===== config.mk =====
export PLATFORM = ihp-sg13g2
export DESIGN_NAME = id_stage_pipe
export DESIGN_NICKNAME = d
export VERILOG_FILES = /design/src/rtl/id_pkg.sv /design/src/rtl/id_stage_pipe_operand_fwd_mux.sv /design/src/rtl/id_stage_pipe.sv
export SDC_FILE = /design/constraint.sdc
export NUM_CORES = 1
export LEC_CHECK = 0
export BUFFER_PORTS_ARGS = -buffer_cell sg13g2_buf_2
export CORE_MARGIN = 20
export CORE_UTILIZATION = 56
export CTS_BUF_LIST = sg13g2_buf_16
export CTS_CLUSTER_DIAMETER = 100
export DETAILED_ROUTE_END_ITERATION = 6
export PLACE_DENSITY = 0.91
export SLEW_MARGIN = 20
export SYNTH_ARGS = -nofsm -noshare
export SYNTH_HDL_FRONTEND = slang
export SYNTH_HIERARCHICAL = 1
export SYNTH_SLANG_ARGS = --single-unit

===== constraint.sdc =====
create_clock -name clk -period 4.6 [get_ports clk]
set_input_delay 0.23 -clock clk [delete_from_list [all_inputs] [get_ports clk]]
set_output_delay 0.23 -clock clk [all_outputs]
set_load 0.01 [all_outputs]

===== src/rtl/id_pkg.sv =====
// Shared decode definitions for the ID stage.
// Opcodes, funct codes, bundle field widths and immediate helpers.
package id_pkg;

  localparam int INST_W  = 32;
  localparam int OP_W    = 6;
  localparam int FUNCT_W = 6;
  localparam int SHAMT_W = 5;
  localparam int IMM_W   = 16;
  localparam int FLD_W   = 5;

  // op_def
  localparam logic [OP_W-1:0] OP_SPECIAL = 6'b000000;
  localparam logic [OP_W-1:0] OP_ADDIU   = 6'b001001;
  localparam logic [OP_W-1:0] OP_ANDI    = 6'b001100;
  localparam logic [OP_W-1:0] OP_ORI     = 6'b001101;
  localparam logic [OP_W-1:0] OP_XORI    = 6'b001110;
  localparam logic [OP_W-1:0] OP_LUI     = 6'b001111;
  localparam logic [OP_W-1:0] OP_LW      = 6'b100011;

  // funct_def
  localparam logic [FUNCT_W-1:0] FUNCT_NOP  = 6'b000000;
  localparam logic [FUNCT_W-1:0] FUNCT_ADDU = 6'b100001;
  localparam logic [FUNCT_W-1:0] FUNCT_AND  = 6'b100100;
  localparam logic [FUNCT_W-1:0] FUNCT_OR   = 6'b100101;
  localparam logic [FUNCT_W-1:0] FUNCT_XOR  = 6'b100110;

  typedef enum logic [2:0] {
    OP2_NONE,
    OP2_RT,
    OP2_ZEXT,
    OP2_SEXT,
    OP2_LUI
  } op2_sel_e;

  function automatic logic [INST_W-1:0] zext_imm(
    input logic [IMM_W-1:0] imm
  );
    return {{(INST_W-IMM_W){1'b0}}, imm};
  endfunction

  function automatic logic [INST_W-1:0] sext_imm(
    input logic [IMM_W-1:0] imm
  );
    return {{(INST_W-IMM_W){imm[IMM_W-1]}}, imm};
  endfunction

  function automatic logic [INST_W-1:0] lui_imm(
    input logic [IMM_W-1:0] imm
  );
    return {imm, {(INST_W-IMM_W){1'b0}}};
  endfunction

endpackage


===== src/rtl/id_stage_pipe_operand_fwd_mux.sv =====
// Per-read-port operand source select.
// $0 reads zero, then EX, then MEM, then RegFile.
module operand_fwd_mux #(
  parameter int DATA_WIDTH     = 32,
  parameter int REG_ADDR_WIDTH = 5,
  parameter bit FWD_EN         = 1'b1
) (
  input  logic                      rd_en,
  input  logic [REG_ADDR_WIDTH-1:0] rd_addr,
  input  logic [DATA_WIDTH-1:0]     rf_data,
  input  logic                      ex_en,
  input  logic [REG_ADDR_WIDTH-1:0] ex_addr,
  input  logic [DATA_WIDTH-1:0]     ex_data,
  input  logic                      mem_en,
  input  logic [REG_ADDR_WIDTH-1:0] mem_addr,
  input  logic [DATA_WIDTH-1:0]     mem_data,
  output logic [DATA_WIDTH-1:0]     operand
);

  logic is_zero;
  logic ex_hit;
  logic mem_hit;

  assign is_zero = !rd_en || (rd_addr == '0);
  assign ex_hit  = FWD_EN && ex_en && (ex_addr == rd_addr);
  assign mem_hit = FWD_EN && mem_en && (mem_addr == rd_addr);

  // EX is the younger result, so it shadows MEM
  always_comb begin
    operand = rf_data;
    if (is_zero)
      operand = '0;
    else if (ex_hit)
      operand = ex_data;
    else if (mem_hit)
      operand = mem_data;
  end

endmodule


===== src/rtl/id_stage_pipe.sv =====
// Pipelined decode stage with forwarding and a registered
// ID/EX boundary guarded by valid/ready on both sides.
module id_stage_pipe
  import id_pkg::*;
#(
  parameter int DATA_WIDTH     = 32,
  parameter int ADDR_WIDTH     = 32,
  parameter int REG_ADDR_WIDTH = 5,
  parameter bit FWD_EN         = 1'b1
) (
  input  logic                      clk,
  input  logic                      rst,
  input  logic                      in_valid,
  output logic                      in_ready,
  input  logic [ADDR_WIDTH-1:0]     in_addr,
  input  logic [INST_W-1:0]         in_inst,
  input  logic                      flush,
  output logic                      reg_read_en_1,
  output logic                      reg_read_en_2,
  output logic [REG_ADDR_WIDTH-1:0] reg_addr_1,
  output logic [REG_ADDR_WIDTH-1:0] reg_addr_2,
  input  logic [DATA_WIDTH-1:0]     reg_data_1,
  input  logic [DATA_WIDTH-1:0]     reg_data_2,
  input  logic                      ex_fwd_en,
  input  logic [REG_ADDR_WIDTH-1:0] ex_fwd_addr,
  input  logic [DATA_WIDTH-1:0]     ex_fwd_data,
  input  logic                      mem_fwd_en,
  input  logic [REG_ADDR_WIDTH-1:0] mem_fwd_addr,
  input  logic [DATA_WIDTH-1:0]     mem_fwd_data,
  output logic                      out_valid,
  input  logic                      out_ready,
  output logic [ADDR_WIDTH-1:0]     out_addr,
  output logic [FUNCT_W-1:0]        funct,
  output logic [DATA_WIDTH-1:0]     operand_1,
  output logic [DATA_WIDTH-1:0]     operand_2,
  output logic [SHAMT_W-1:0]        shamt,
  output logic                      write_reg_en,
  output logic [REG_ADDR_WIDTH-1:0] write_reg_addr,
  output logic                      is_load
);

  typedef struct packed {
    logic                      valid;
    logic [ADDR_WIDTH-1:0]     addr;
    logic [FUNCT_W-1:0]        funct;
    logic [DATA_WIDTH-1:0]     op1;
    logic [DATA_WIDTH-1:0]     op2;
    logic [SHAMT_W-1:0]        shamt;
    logic                      wen;
    logic [REG_ADDR_WIDTH-1:0] waddr;
    logic                      is_load;
  } id_ex_t;

  localparam id_ex_t BUBBLE = '{
    valid:   1'b0,
    addr:    '0,
    funct:   FUNCT_NOP,
    op1:     '0,
    op2:     '0,
    shamt:   '0,
    wen:     1'b0,
    waddr:   '0,
    is_load: 1'b0
  };

  logic [OP_W-1:0]           op;
  logic [REG_ADDR_WIDTH-1:0] rs;
  logic [REG_ADDR_WIDTH-1:0] rt;
  logic [REG_ADDR_WIDTH-1:0] rd;
  logic [SHAMT_W-1:0]        sa;
  logic [FUNCT_W-1:0]        fn;
  logic [IMM_W-1:0]          imm;

  assign op  = in_inst[31:26];
  assign rs  = REG_ADDR_WIDTH'(in_inst[25:21]);
  assign rt  = REG_ADDR_WIDTH'(in_inst[20:16]);
  assign rd  = REG_ADDR_WIDTH'(in_inst[15:11]);
  assign sa  = in_inst[10:6];
  assign fn  = in_inst[5:0];
  assign imm = in_inst[15:0];

  logic is_special;
  logic is_logic;
  logic is_addiu;
  logic is_lui;
  logic is_lw;

  assign is_special = op == OP_SPECIAL;
  assign is_logic   = (op == OP_ORI) || (op == OP_ANDI)
                   || (op == OP_XORI);
  assign is_addiu   = op == OP_ADDIU;
  assign is_lui     = op == OP_LUI;
  assign is_lw      = op == OP_LW;

  logic                      dec_re1;
  logic                      dec_re2;
  logic [FUNCT_W-1:0]        dec_funct;
  logic [SHAMT_W-1:0]        dec_shamt;
  logic                      dec_wen;
  logic [REG_ADDR_WIDTH-1:0] dec_waddr;
  logic                      dec_load;
  op2_sel_e                  dec_op2;

  // Opcode decode: read ports, ALU funct, destination
  always_comb begin
    dec_re1   = 1'b0;
    dec_re2   = 1'b0;
    dec_funct = FUNCT_NOP;
    dec_shamt = '0;
    dec_wen   = 1'b0;
    dec_waddr = '0;
    dec_load  = 1'b0;
    dec_op2   = OP2_NONE;
    unique case (1'b1)
      is_special: begin
        dec_re1   = 1'b1;
        dec_re2   = 1'b1;
        dec_funct = fn;
        dec_shamt = sa;
        dec_wen   = 1'b1;
        dec_waddr = rd;
        dec_op2   = OP2_RT;
      end
      is_logic: begin
        dec_re1   = 1'b1;
        dec_wen   = 1'b1;
        dec_waddr = rt;
        dec_op2   = OP2_ZEXT;
        unique case (1'b1)
          op == OP_ANDI: dec_funct = FUNCT_AND;
          op == OP_XORI: dec_funct = FUNCT_XOR;
          default:       dec_funct = FUNCT_OR;
        endcase
      end
      is_addiu: begin
        dec_re1   = 1'b1;
        dec_funct = FUNCT_ADDU;
        dec_wen   = 1'b1;
        dec_waddr = rt;
        dec_op2   = OP2_SEXT;
      end
      is_lui: begin
        dec_funct = FUNCT_OR;
        dec_wen   = 1'b1;
        dec_waddr = rt;
        dec_op2   = OP2_LUI;
      end
      is_lw: begin
        dec_re1   = 1'b1;
        dec_funct = FUNCT_ADDU;
        dec_wen   = 1'b1;
        dec_waddr = rt;
        dec_load  = 1'b1;
        dec_op2   = OP2_SEXT;
      end
      default: begin
      end
    endcase
  end

  assign reg_read_en_1 = !rst && dec_re1;
  assign reg_read_en_2 = !rst && dec_re2;
  assign reg_addr_1    = reg_read_en_1 ? rs : '0;
  assign reg_addr_2    = reg_read_en_2 ? rt : '0;

  logic [DATA_WIDTH-1:0] fwd_1;
  logic [DATA_WIDTH-1:0] fwd_2;

  operand_fwd_mux #(
    .DATA_WIDTH     (DATA_WIDTH),
    .REG_ADDR_WIDTH (REG_ADDR_WIDTH),
    .FWD_EN         (FWD_EN)
  ) u_fwd_1 (
    .rd_en    (reg_read_en_1),
    .rd_addr  (reg_addr_1),
    .rf_data  (reg_data_1),
    .ex_en    (ex_fwd_en),
    .ex_addr  (ex_fwd_addr),
    .ex_data  (ex_fwd_data),
    .mem_en   (mem_fwd_en),
    .mem_addr (mem_fwd_addr),
    .mem_data (mem_fwd_data),
    .operand  (fwd_1)
  );

  operand_fwd_mux #(
    .DATA_WIDTH     (DATA_WIDTH),
    .REG_ADDR_WIDTH (REG_ADDR_WIDTH),
    .FWD_EN         (FWD_EN)
  ) u_fwd_2 (
    .rd_en    (reg_read_en_2),
    .rd_addr  (reg_addr_2),
    .rf_data  (reg_data_2),
    .ex_en    (ex_fwd_en),
    .ex_addr  (ex_fwd_addr),
    .ex_data  (ex_fwd_data),
    .mem_en   (mem_fwd_en),
    .mem_addr (mem_fwd_addr),
    .mem_data (mem_fwd_data),
    .operand  (fwd_2)
  );

  logic [DATA_WIDTH-1:0] imm_z;
  logic [DATA_WIDTH-1:0] imm_s;
  logic [DATA_WIDTH-1:0] imm_u;
  logic [DATA_WIDTH-1:0] op2_val;

  assign imm_z = DATA_WIDTH'(zext_imm(imm));
  assign imm_s = DATA_WIDTH'($signed(sext_imm(imm)));
  assign imm_u = DATA_WIDTH'(lui_imm(imm));

  // Second operand: register, or one of the immediate forms
  always_comb begin
    op2_val = '0;
    unique case (dec_op2)
      OP2_RT:   op2_val = fwd_2;
      OP2_ZEXT: op2_val = imm_z;
      OP2_SEXT: op2_val = imm_s;
      OP2_LUI:  op2_val = imm_u;
      default:  op2_val = '0;
    endcase
  end

  id_ex_t d;
  id_ex_t q;

  assign d = '{
    valid:   1'b1,
    addr:    in_addr,
    funct:   dec_funct,
    op1:     fwd_1,
    op2:     op2_val,
    shamt:   dec_shamt,
    wen:     dec_wen,
    waddr:   dec_waddr,
    is_load: dec_load
  };

  logic ld_hit_1;
  logic ld_hit_2;
  logic hazard;
  logic adv;
  logic accept;

  // A load still in ID/EX cannot feed a reader yet
  assign ld_hit_1 = reg_read_en_1 && (reg_addr_1 == q.waddr);
  assign ld_hit_2 = reg_read_en_2 && (reg_addr_2 == q.waddr);
  assign hazard   = q.valid && q.is_load && q.wen
                 && (q.waddr != '0) && (ld_hit_1 || ld_hit_2);
  assign adv      = !q.valid || out_ready;
  assign in_ready = !rst && adv && !hazard && !flush;
  assign accept   = in_valid && in_ready;

  // ID/EX boundary: load on advance, hold under backpressure
  always_ff @(posedge clk) begin
    if (rst)
      q <= BUBBLE;
    else if (flush)
      q <= BUBBLE;
    else if (adv)
      q <= accept ? d : BUBBLE;
  end

  assign out_valid      = q.valid;
  assign out_addr       = q.addr;
  assign funct          = q.funct;
  assign operand_1      = q.op1;
  assign operand_2      = q.op2;
  assign shamt          = q.shamt;
  assign write_reg_en   = q.wen;
  assign write_reg_addr = q.waddr;
  assign is_load        = q.is_load;

endmodule


Yosys cells after proc, flatten, opt, wreduce, memory -nomap -nowiden:

Cells that the tools add are included.

* register bits: 115
* bits of input ports: 209
* output and inout bits: 128

* equality and inequality tests: 16
* multiplexer cells: 19
* reductions and logical operators: 37

Operator list (number)
* $mux W32: 6
* $pmux W32 S4: 1
* $mux W115: 1
* $eq A5 B5 Y1: 6
* $eq A6 B4 Y1 const B: 5
* $pmux W6 S4: 1
* $logic_and A1 B1 Y1: 16
* $mux W5: 3
* $pmux W3 S4: 1
* $logic_not A5 Y1: 2
* $pmux W5 S2: 1
* $reduce_or A4 Y1: 2
* $eq A3 B2 Y1 const B: 2
* $eq A6 B6 Y1 const B: 1
* $logic_not A1 Y1: 6
* $logic_not A6 Y1: 1
* $logic_or A1 B1 Y1: 6
* $reduce_bool A5 Y1: 1
* $reduce_or A5 Y1: 1
* $mux W1: 4
* $pmux W2 S2: 1
* $reduce_or A2 Y1: 2
* $eq A3 B1 Y1 const B: 1
* $eq A3 B3 Y1 const B: 1

Depth between registers and ports, before layout:

Gate-level depths: netlist of the first run.

* depth after elaboration: 16
* gate-level depth with buffers: 15
* depth with buffers taken out: 12

Modules after synthesis:

Netlist of the first run, hierarchy kept.

By module, submodules not included
* id_stage_pipe: times used 1, cells an instance 565, area each 9762.4 um2, seq. area each 5633.7 um2
* operand_fwd_mux (u_fwd_2): times used 1, cells an instance 211, area each 2279.5 um2, seq. area each 0.0 um2
* operand_fwd_mux (u_fwd_1): times used 1, cells an instance 211, area each 2277.7 um2, seq. area each 0.0 um2

Worst setup path after synthesis of the first run:

Ideal clock, no wire load.

* path kind: input-to-reg
* from: input in_inst[29]
* to: register q (netlist bit operand_2[16])
* arrival time: 1998 ps
* data required time: 4478 ps
* slack: 2480 ps
* stages on the path: 14
* cells stage by stage: or4_1 nor3_2 buf_2 nor2b_2 buf_8 and2_1 xor2_1 nor4_2 and2_1 buf_8 buf_8 a221oi_1 a221oi_1 o21ai_1

RTL lines
* start: declaration: line id_stage_pipe.sv:16 `input logic [INST_W-1:0] in_inst,`
* $logic_not A6 Y1 (*): line id_stage_pipe.sv:88 `assign is_special = op == OP_SPECIAL;`
* $mux W1 (*): line id_stage_pipe.sv:114 `unique case (1'b1)`
* $logic_and A1 B1 Y1 (*): line id_stage_pipe.sv:162 `assign reg_read_en_2 = !rst && dec_re2;`
* via reg_read_en_2: line id_stage_pipe.sv:19 `output logic reg_read_en_2,`
* $mux W5 (*): line id_stage_pipe.sv:164 `assign reg_addr_2 = reg_read_en_2 ? rt : '0;`
* via reg_addr_2[1]: line id_stage_pipe.sv:21 `output logic [REG_ADDR_WIDTH-1:0] reg_addr_2,`
* $eq A5 B5 Y1: line id_stage_pipe_operand_fwd_mux.sv:26 `assign mem_hit = FWD_EN && mem_en && (mem_addr == rd_addr);`
* $logic_and A1 B1 Y1: line id_stage_pipe_operand_fwd_mux.sv:26
* $mux W32: line id_stage_pipe_operand_fwd_mux.sv:35 `else if (mem_hit)`
* $mux W32: line id_stage_pipe_operand_fwd_mux.sv:33 `else if (ex_hit)`
* $mux W32 (*): line id_stage_pipe_operand_fwd_mux.sv:31 `if (is_zero)`
* via fwd_2[16]: line id_stage_pipe.sv:167 `logic [DATA_WIDTH-1:0] fwd_2;`
* $pmux W32 S4 (*): line id_stage_pipe.sv:215 `unique case (dec_op2)`
* $mux W115 (*): line id_stage_pipe.sv:261 `q <= accept ? d : BUBBLE;`
* end signal: assignment: line id_stage_pipe.sv:261
* end: declaration: line id_stage_pipe.sv:225 `id_ex_t q;`

Mark *: on every way through the listed nets, which the timed path passes. The rest lies on a longest branch.
A chain may end at the register's enable or synchronous reset.

Worst setup path after layout of the first run:

* from: input in_inst[29]
* to: register q (netlist bit operand_1[23])

RTL lines
* $eq A6 B4 Y1: line id_stage_pipe.sv:89 `assign is_logic = (op == OP_ORI) || (op == OP_ANDI)`
* $logic_or A1 B1 Y1: line id_stage_pipe.sv:89
* $logic_or A1 B1 Y1: line id_stage_pipe.sv:90 `|| (op == OP_XORI);`
* $reduce_or A4 Y1 (no line) (*)
* $mux W1 (*): line id_stage_pipe.sv:114
* $logic_and A1 B1 Y1 (*): line id_stage_pipe.sv:161 `assign reg_read_en_1 = !rst && dec_re1;`
* $mux W5: line id_stage_pipe.sv:163 `assign reg_addr_1 = reg_read_en_1 ? rs : '0;`
* $eq A5 B5 Y1: line id_stage_pipe_operand_fwd_mux.sv:26
* $logic_and A1 B1 Y1: line id_stage_pipe_operand_fwd_mux.sv:26
* $mux W32: line id_stage_pipe_operand_fwd_mux.sv:35
* $mux W32: line id_stage_pipe_operand_fwd_mux.sv:33
* $mux W32 (*): line id_stage_pipe_operand_fwd_mux.sv:31
* via fwd_1[23]: line id_stage_pipe.sv:166 `logic [DATA_WIDTH-1:0] fwd_1;`
* $mux W115 (*): line id_stage_pipe.sv:261

Marked as above.

==> results.txt, run 1 <==
----------------------------------------------------
[Worst setup path]
  Worst R2R Path Depth ... 11
  Crit path capture type ... flip-flop
  Number of buffers and inverters on the critical path ... 6
  Crit Path Category ... primary input to flip-flop
  Slowest library cell on the worst path ... sg13g2_nor4_2
  Kind of start point of the critical path ... primary input
  Total number of cells along the worst setup path ... 16
  Slowest stage delay, CP ... 0.36 ns
  Cell family contributing the most delay on the critical path ... simple AND/OR/NAND/NOR gates
  Worst-path cell chain ... buf_2 -> or4_1 -> nor3_2 -> buf_1 -> nor2_1 -> nor2_1 -> and2_1 -> xor2_1 -> nor4_2 -> and2_1 -> buf_1 -> buf_1 -> buf_1 -> a221oi_1 -> inv_1 -> o21ai_1
  Largest fanout on the critical path ... 8
  Worst endpoint required time ... 4.75 ns
  CP arrival ... 3.04 ns
  Cell seen most often among critical-path stages ... sg13g2_buf_1

[Placed design]
  Detailed placer's ending HPWL ... 37600 um
  Placed insts ... 1455
  Input/output buffers ... 336
  Gp weighted congestion ... 0.625

[Floorplan]
  Top-level I/O count ... 337
  Tap cells ... 0
  Area of the die ... 40000 sq um
  DIE HEIGHT ... 200 um
  Die outline width ... 200 um
  Core Footprint ... 24700 sq um
  Initial standard-cell utilization of the core ... 0.580
  Row count ... 41

[Synth]
  Sequential share of the synthesized area ... 0.393
  Leading cell types by count after synthesis ... sg13g2_o21ai_1, sg13g2_inv_1, sg13g2_nand2_1
  Share of the synthesized area in the top cell type ... 0.393
  Synthesis-stage register bit count ... 115
  Number of synthesis warnings ... 5
  Cell with the most instances after synthesis ... sg13g2_o21ai_1
  Dominant cell type by area after synthesis ... sg13g2_dfrbpq_1
  Count of unique library cells instantiated by Yosys ... 31
  Cell types occupying the most area after synthesis ... sg13g2_dfrbpq_1, sg13g2_o21ai_1, sg13g2_a221oi_1, sg13g2_a22oi_1, sg13g2_nand2_1
  Mapped Area ... 14300 sq um
  Synth Area per Inst ... 14.5 sq um
  Synthesized netlist cell count ... 987
  Most used flip-flop cell after synthesis ... sg13g2_dfrbpq_1

[Pwr]
  PD cells ... 184 nW/um^2
  Sequential Power Share ... 0.375
  Switching Fraction ... 0.181
  Combinational share of power ... 0.065
  Sw Pwr ... 0.667 mW
  Part of the power in the clock network ... 0.560
  Leakage power figure ... 468 nW
  Internal power consumption ... 3.02 mW
  Peak supply drop ... 2.93 mV

[Routing]
  Number of DRC markers after the initial detailed-route iteration ... 1099
  Residual DRC ... 0
  Total routed wirelength ... 48100 um
  Detailed-routing wirelength on Metal2 ... 22300 um
  Metal4 wire length ... 5710 um
  Mean routed wirelength per cell ... 31.7 um
  Detail-routed via count per cell ... 6.42
  Post-DRT Antenna Nets ... 0
  Total iterations of the first detailed-routing run ... 5
  Via count ... 9733
  Metal3 layer wire length in the routed design ... 20100 um

[Global route]
  GR Overflow Total ... 0
  Busiest grt layer ... Metal2
  Metal2 Resource Use GR ... 0.391
  Pin count of the biggest net entering global routing ... 17
  Number of antenna violations at the first check in global routing ... 0
  Vias in the first global route ... 9290
  Wire length of the first global-routing pass ... 69200 um
  Tot GR Track Use ... 0.155
  Metal3 Use GR ... 0.230
  Metal4 GRT Util ... 0.0209

[Clocking]
  TritonCTS clock tree ... done
  Later-pin clock latency in the skew report ... 0.29 ns
  Clock root cell ... sg13g2_buf_16
  Post-cts resize count ... 0
  Buffer levels on the longest clock path ... 3
  Clock-pin slew of the registers on the worst-case setup and hold paths ... 0.02 ns
  # Post-CTS Setup Buffers ... 0
  Cts-stage hold buffer count ... 0
  Clock sinks ... 115
  H-tree level count ... 5
  Num CTS Buffers ... 49

[Cells and area]
  Final net count ... 1715
  Fraction of final layout cells with drive strength greater than 1 ... 0.260
  Area growth from synthesis to layout ... 39.8%
  Number of standard cells in the final layout excluding fillers ... 1517
  Fill cell total of the finished layout ... 949
  Diodes inserted ... 0
  Multi-input logic area ... 6600 sq um
  Area of all sequential standard cells ... 5630 sq um

[STA]
  Achievable clock frequency ... 346 MHz
  Aggregate negative setup slack ... 0 ns
  Final setup violating endpoints ... 0
  Pin slew with the least headroom to its limit ... 0.594 ns
  Final critical path time including I/O delays and setup ... 2.89 ns
  Share of the clock period used by the worst path ... 0.628
  Worst relative slew slack ... 0.763
  Number of endpoints with negative hold slack in the final report ... 0
  Unrepaired setup endpoints after global routing ... false
  Max-slew violations ... 0
  Number of max-fanout violations in the final report ... 1
  Clk_skew ... 0.0109 ns

[Run]
  Number of maximum-capacitance violations ... 0

[Status]
  Violated checks ... fanout limit
  Result of the run ... finished, violations left

[Hold path]
  Worst min path class ... primary input to flip-flop
  Hold depth ... 3

----------------------------------------------------
cells by family (layout without fill, tap and decap cells):
kind of cell	count (synthesis)	in the layout	synth area share
buffers and inverters	237	653	0.145
flip-flops	115	115	0.393
AO/OA/AOI/OAI	357	357	0.269
XOR/XNOR	30	30	0.0304
other	1	115	0.000507
AND/OR/NAND/NOR	247	247	0.161
stage by stage:
step | util | total power [mW] | worst slack (ns) | hold WS (ns) | cell area (sq um)
2_1_floorplan | - | 1.52 | 2.48 | 0.287 | 15200
3_3_place_gp | 0.718 | 1.61 | 1.79 | 0.270 | 17700
3_5_place_dp | 0.718 | 1.62 | 1.59 | 0.275 | 17700
4_1_cts | 0.811 | 3.68 | 1.84 | 0.0922 | 20000
5_1_grt | 0.811 | 3.76 | 1.59 | 0.101 | 20000
6_report | 0.811 | 3.69 | 1.71 | 0.121 | 20000
power groups by stage:
stage / logic, mW / clock network (mW) / registers [mW]
2_1_floorplan: 0.128 / 0 / 1.39
3_3_place_gp: 0.221 / 0 / 1.39
3_5_place_dp: 0.227 / 0 / 1.39
4_1_cts: 0.232 / 2.07 / 1.38
5_1_grt: 0.259 / 2.12 / 1.38
6_report: 0.241 / 2.06 / 1.38
layout make-up:
type / count / share of cell area
Clock buffer: 49 / 0.111
Timing Repair Buffer: 460 / 0.197
Tie cell: 115 / 0.0417
Clock inverter: 13 / 0.00353
Sequential cell: 115 / 0.281
Inverter: 131 / 0.0356
Multi-Input combinational cell: 634 / 0.330
flip-flops by register name, summed over array words and instances (netlist names):
signal / count
funct: 6
operand_1: 32
out_valid: 1
operand_2: 32
write_reg_addr: 5
out_addr: 32
shamt: 5
write_reg_en: 1
is_load: 1
routing by layer:
metal	share of wire	vias up
Metal1	-	4498
Metal2	0.46	4426
Metal3	0.42	799
Metal4	0.12	10
Metal5	0.0013	-
tightest hold or removal path, cell delays in order:
cell and delay (ns):
sg13g2_buf_2 0.06, sg13g2_inv_1 0.03, sg13g2_o21ai_1 0.05
final timing paths:
path | startpoint | to | slack (ns)
hold / removal | in_addr[7] | out_addr[7] | 0.12
hold reg to reg | out_addr[22] | out_addr[22] | 0.28
setup reg to reg | write_reg_addr[2] | operand_1[30] | 2.28
setup / recovery | in_inst[29] | operand_1[23] | 1.71
placed cells by master, fill, tap and decap left out, types with 2 or more instances in the layout:
cell / synthesis / routed
sg13g2_and2_1: 15 / 15
sg13g2_nand4_1: 4 / 4
sg13g2_or2_1: 5 / 5
sg13g2_nand2_1: 129 / 129
sg13g2_nor2b_1: 3 / 3
sg13g2_buf_16: 6 / 49
sg13g2_and3_1: 64 / 64
sg13g2_o21ai_1: 181 / 181
sg13g2_xor2_1: 11 / 11
sg13g2_and4_1: 2 / 2
sg13g2_or4_1: 3 / 3
sg13g2_a21oi_2: 4 / 4
sg13g2_a221oi_1: 80 / 80
sg13g2_inv_1: 131 / 144
sg13g2_nor3_1: 2 / 2
sg13g2_nand3_1: 3 / 3
sg13g2_buf_1: 71 / 124
sg13g2_a21oi_1: 4 / 4
sg13g2_a22oi_1: 88 / 88
sg13g2_nor2_1: 8 / 8
sg13g2_xnor2_1: 19 / 19
sg13g2_nor4_1: 3 / 3
sg13g2_nor4_2: 2 / 2
sg13g2_dfrbpq_1: 115 / 115
sg13g2_buf_2: 7 / 336
sg13g2_tiehi: 1 / 115
(Power assumes the default switching activity.)
==> inputs of run 2 (changes only) <==
--- a/config.mk
+++ b/config.mk
@@ -5,13 +5,14 @@
 export SDC_FILE = /design/constraint.sdc
 export NUM_CORES = 1
 export LEC_CHECK = 0
+export ABC_AREA = 1
 export BUFFER_PORTS_ARGS = -buffer_cell sg13g2_buf_2
 export CORE_MARGIN = 20
-export CORE_UTILIZATION = 56
+export CORE_UTILIZATION = 54
 export CTS_BUF_LIST = sg13g2_buf_16
 export CTS_CLUSTER_DIAMETER = 100
 export DETAILED_ROUTE_END_ITERATION = 6
-export PLACE_DENSITY = 0.91
+export PLACE_DENSITY = 0.86
 export SLEW_MARGIN = 20
 export SYNTH_ARGS = -nofsm -noshare
 export SYNTH_HDL_FRONTEND = slang
==> constraint.sdc (replaced) <==
create_clock -name clk -period 2.96 [get_ports clk]
set_input_delay 0.148 -clock clk [delete_from_list [all_inputs] [get_ports clk]]
set_output_delay 0.148 -clock clk [all_outputs]
set_load 0.01 [all_outputs]
==> results.txt, run 2 <==
----------------------------------------------------
[STA]
  Final critical path time including I/O delays and setup ... 2.31 ns
  Aggregate negative setup slack ... 0 ns (unchanged)
  Pin slew with the least headroom to its limit ... 0.516 ns (-0.0785 ns)
  Share of the clock period used by the worst path ... 0.780
  Unrepaired setup endpoints after global routing ... false
  Final setup violating endpoints ... 0 (unchanged)
  Achievable clock frequency ... 433 MHz
  Worst Setup Slack, final ... 0.652 ns (-1.06 ns)
  Clk_skew ... 0.0110 ns (+0.0000950 ns)
  Worst hold margin ... 0.0370 ns (-0.0840 ns)
  Number of max-fanout violations in the final report ... 1 (unchanged)
  Number of endpoints with negative hold slack in the final report ... 0 (unchanged)
  Max-slew violations ... 0 (unchanged)
  Worst relative slew slack ... 0.794 (+0.0313)

[Clocking]
  Later-pin clock latency in the skew report ... 0.29 ns (about the same)
  Post-cts resize count ... 0 (unchanged)
  Buffer levels on the longest clock path ... 3 (unchanged)
  Clock sinks ... 115 (unchanged)
  Clock-pin slew of the registers on the worst-case setup and hold paths ... 0.02 ns (about the same)
  H-tree level count ... 5 (unchanged)
  # Post-CTS Setup Buffers ... 0 (unchanged)
  TritonCTS clock tree ... done
  Cts-stage hold buffer count ... 10 (+10)
  Num CTS Buffers ... 49 (unchanged)
  Clock root cell ... sg13g2_buf_16

[Worst setup path]
  Crit Path Category ... primary input to flip-flop
  Worst endpoint required time ... 3.11 ns (-1.64 ns)
  CP arrival ... 2.46 ns (-0.58 ns)
  Largest fanout on the critical path ... 8 (unchanged)
  Kind of start point of the critical path ... primary input
  Crit path capture type ... flip-flop

[Routing]
  Total routed wirelength ... 53900 um (+12%)
  Post-DRT Antenna Nets ... 0 (unchanged)
  Detail-routed via count per cell ... 5.91 (-7.8%)
  Highest metal layer used by the detailed router ... Metal5
  Via count ... 10800 (+11%)
  Residual DRC ... 0 (unchanged)
  Detailed-routing wirelength on Metal2 ... 26300 um (+18%)
  Metal3 layer wire length in the routed design ... 22300 um (+11%)
  Number of DRC markers after the initial detailed-route iteration ... 906 (-18%)
  Mean routed wirelength per cell ... 29.6 um (-6.8%)
  Metal4 wire length ... 5360 um (-6.1%)
  Total iterations of the first detailed-routing run ... 5 (unchanged)

[Cells and area]
  Most common library cell in the layout ignoring fill and taps ... sg13g2_buf_2
  Final net count ... 2022 (+18%)
  Diodes inserted ... 0 (unchanged)
  Highest-count cells in the layout ignoring fill and taps ... sg13g2_buf_2, sg13g2_nand2_1, sg13g2_nand2_2
  Number of standard cells in the final layout excluding fillers ... 1824 (+20%)
  Fraction of final layout cells with drive strength greater than 1 ... 0.397 (+0.137)
  Area growth from synthesis to layout ... 38.7%
  Fill cell total of the finished layout ... 1305 (+38%)

[Synth]
  Number of synthesis warnings ... 5 (unchanged)
  Share of the synthesized area in the top cell type ... 0.339 (-0.0542)
  Leading cell types by count after synthesis ... sg13g2_nand2_1, sg13g2_nand2_2, sg13g2_dfrbpq_1
  Sequential share of the synthesized area ... 0.339 (-0.0542)
  Synthesized netlist cell count ... 1243 (+26%)
  Synthesis-stage register bit count ... 115 (unchanged)
  Cell with the most instances after synthesis ... sg13g2_nand2_1
  Count of unique library cells instantiated by Yosys ... 29 (-6.5%)
  Cell types occupying the most area after synthesis ... sg13g2_dfrbpq_1, sg13g2_nand2_1, sg13g2_nand2_2, sg13g2_nor2b_2, sg13g2_a21oi_2
  Synth Area per Inst ... 13.4 sq um (-7.9%)
  Dominant cell type by area after synthesis ... sg13g2_dfrbpq_1
  Mapped Area ... 16600 sq um (+16%)
  Most used flip-flop cell after synthesis ... sg13g2_dfrbpq_1

[Placed design]
  Gp weighted congestion ... 0.623 (-0.35%)
  Input/output buffers ... 336 (unchanged)
  Dpl ws ... 0.499 ns (-1.09 ns)
  Detailed placer's ending HPWL ... 42000 um (+12%)
  Placed insts ... 1736 (+19%)

[Status]
  Violated checks ... fanout limit
  Result of the run ... finished, violations left

[Run]
  Number of maximum-capacitance violations ... 0 (unchanged)

[Floorplan]
  Row count ... 45 (+9.8%)
  Initial standard-cell utilization of the core ... 0.557 (-0.0225)
  Area of the die ... 46400 sq um (+16%)
  Core Footprint ... 29800 sq um (+21%)
  DIE HEIGHT ... 215 um (+7.7%)
  Top-level I/O count ... 337 (unchanged)
  Tap cells ... 0 (unchanged)
  Die outline width ... 215 um (+7.7%)

[Hold path]
  Worst min path class ... primary input to flip-flop

[Global route]
  Pin count of the biggest net entering global routing ... 17 (unchanged)
  Wire length of the first global-routing pass ... 75100 um (+8.5%)
  GR Overflow Total ... 0 (unchanged)
  Number of antenna violations at the first check in global routing ... 0 (unchanged)
  Tot GR Track Use ... 0.146 (-0.00911)
  Vias in the first global route ... 10100 (+8.8%)

[Pwr]
  Peak supply drop ... 4.08 mV (+39%)
  PD cells ... 250 nW/um^2 (+36%)
  Leakage power figure ... 617 nW (+32%)
  Total chip power ... 5.75 mW (+56%)

----------------------------------------------------
## run 2: cell types whose count changed after synthesis, moves of 64 or more
cell,delta
sg13g2_a21oi_2,+67
sg13g2_a221oi_1,-80
sg13g2_and3_1,-64
sg13g2_inv_1,-98
sg13g2_nand2_1,+124
sg13g2_nand2_2,+149
sg13g2_nand3_1,+73
sg13g2_nor2_1,+87
sg13g2_nor2b_2,+99
sg13g2_nor3_1,+65
sg13g2_o21ai_1,-174
## run 2: worst max-delay path: stages
cell	delay, ns
sg13g2_buf_2	0.07
sg13g2_nor2_2	0.09
sg13g2_nand2_1	0.10
sg13g2_nor2_2	0.14
sg13g2_nand2_1	0.10
sg13g2_nand3_1	0.07
sg13g2_nand2_1	0.18
sg13g2_nor2_1	0.26
sg13g2_xor2_1	0.14
sg13g2_nor2_2	0.10
sg13g2_buf_1	0.19
sg13g2_buf_1	0.21
sg13g2_buf_1	0.21
sg13g2_nand3_1	0.12
sg13g2_nand2_1	0.06
sg13g2_nor2b_2	0.04
sg13g2_nor2b_2	0.06
sg13g2_nand2_2	0.07
sg13g2_a21oi_2	0.11
## run 2: cell type report
type | instances | area, sq um | area share
clock inverters | 13 | 70.8 | 0.00307
multi-input cells | 995 | 9570 | 0.416
repair buffers | 496 | 4450 | 0.193
flip-flops and latches | 115 | 5630 | 0.245
tie cells | 115 | 835 | 0.0362
inverters | 41 | 249 | 0.0108
clock buffers | 49 | 2220 | 0.0965
## run 2: cells by family (layout without fill, tap and decap cells)
group | Yosys count | after routing | synth area share
DFF | 115 | 115 | 0.339
AOI/OAI and AO/OA | 162 | 162 | 0.116
buffers and inverters | 132 | 599 | 0.0841
xor gates and xnor gates | 11 | 11 | 0.00961
and+or+nand+nor | 822 | 822 | 0.451
other | 1 | 115 | 0.000437
## run 2: final timing paths
path	from	endpoint	slack [ns]	depth (start not counted)
worst max-delay path	in_inst[31]	operand_1[25]	0.65	19
worst max register to register	write_reg_addr[0]	operand_1[13]	1.02	13
worst min register to register	operand_2[19]	operand_2[19]	0.30	2
worst min-delay path	in_addr[21]	out_addr[21]	0.04	3
## run 2: layer usage
metal / track usage / vias up
Metal5: 0 / -
Metal1: - / 5133
Metal2: 0.369 / 4980
Metal4: 0.0149 / 13
Metal3: 0.219 / 659
## run 2: per-stage QoR
step / cell area (sq um) / utilization
2_1_floorplan: 17400 / -
3_3_place_gp: 20300 / 0.682
3_5_place_dp: 20300 / 0.682
4_1_cts: 22800 / 0.764
5_1_grt: 23000 / 0.773
6_report: 23000 / 0.773
## run 2: power breakdown
group / internal, mW / switching [mW]
registers: 2.12 / 0.00205
logic: 0.182 / 0.229
clock network: 2.41 / 0.817
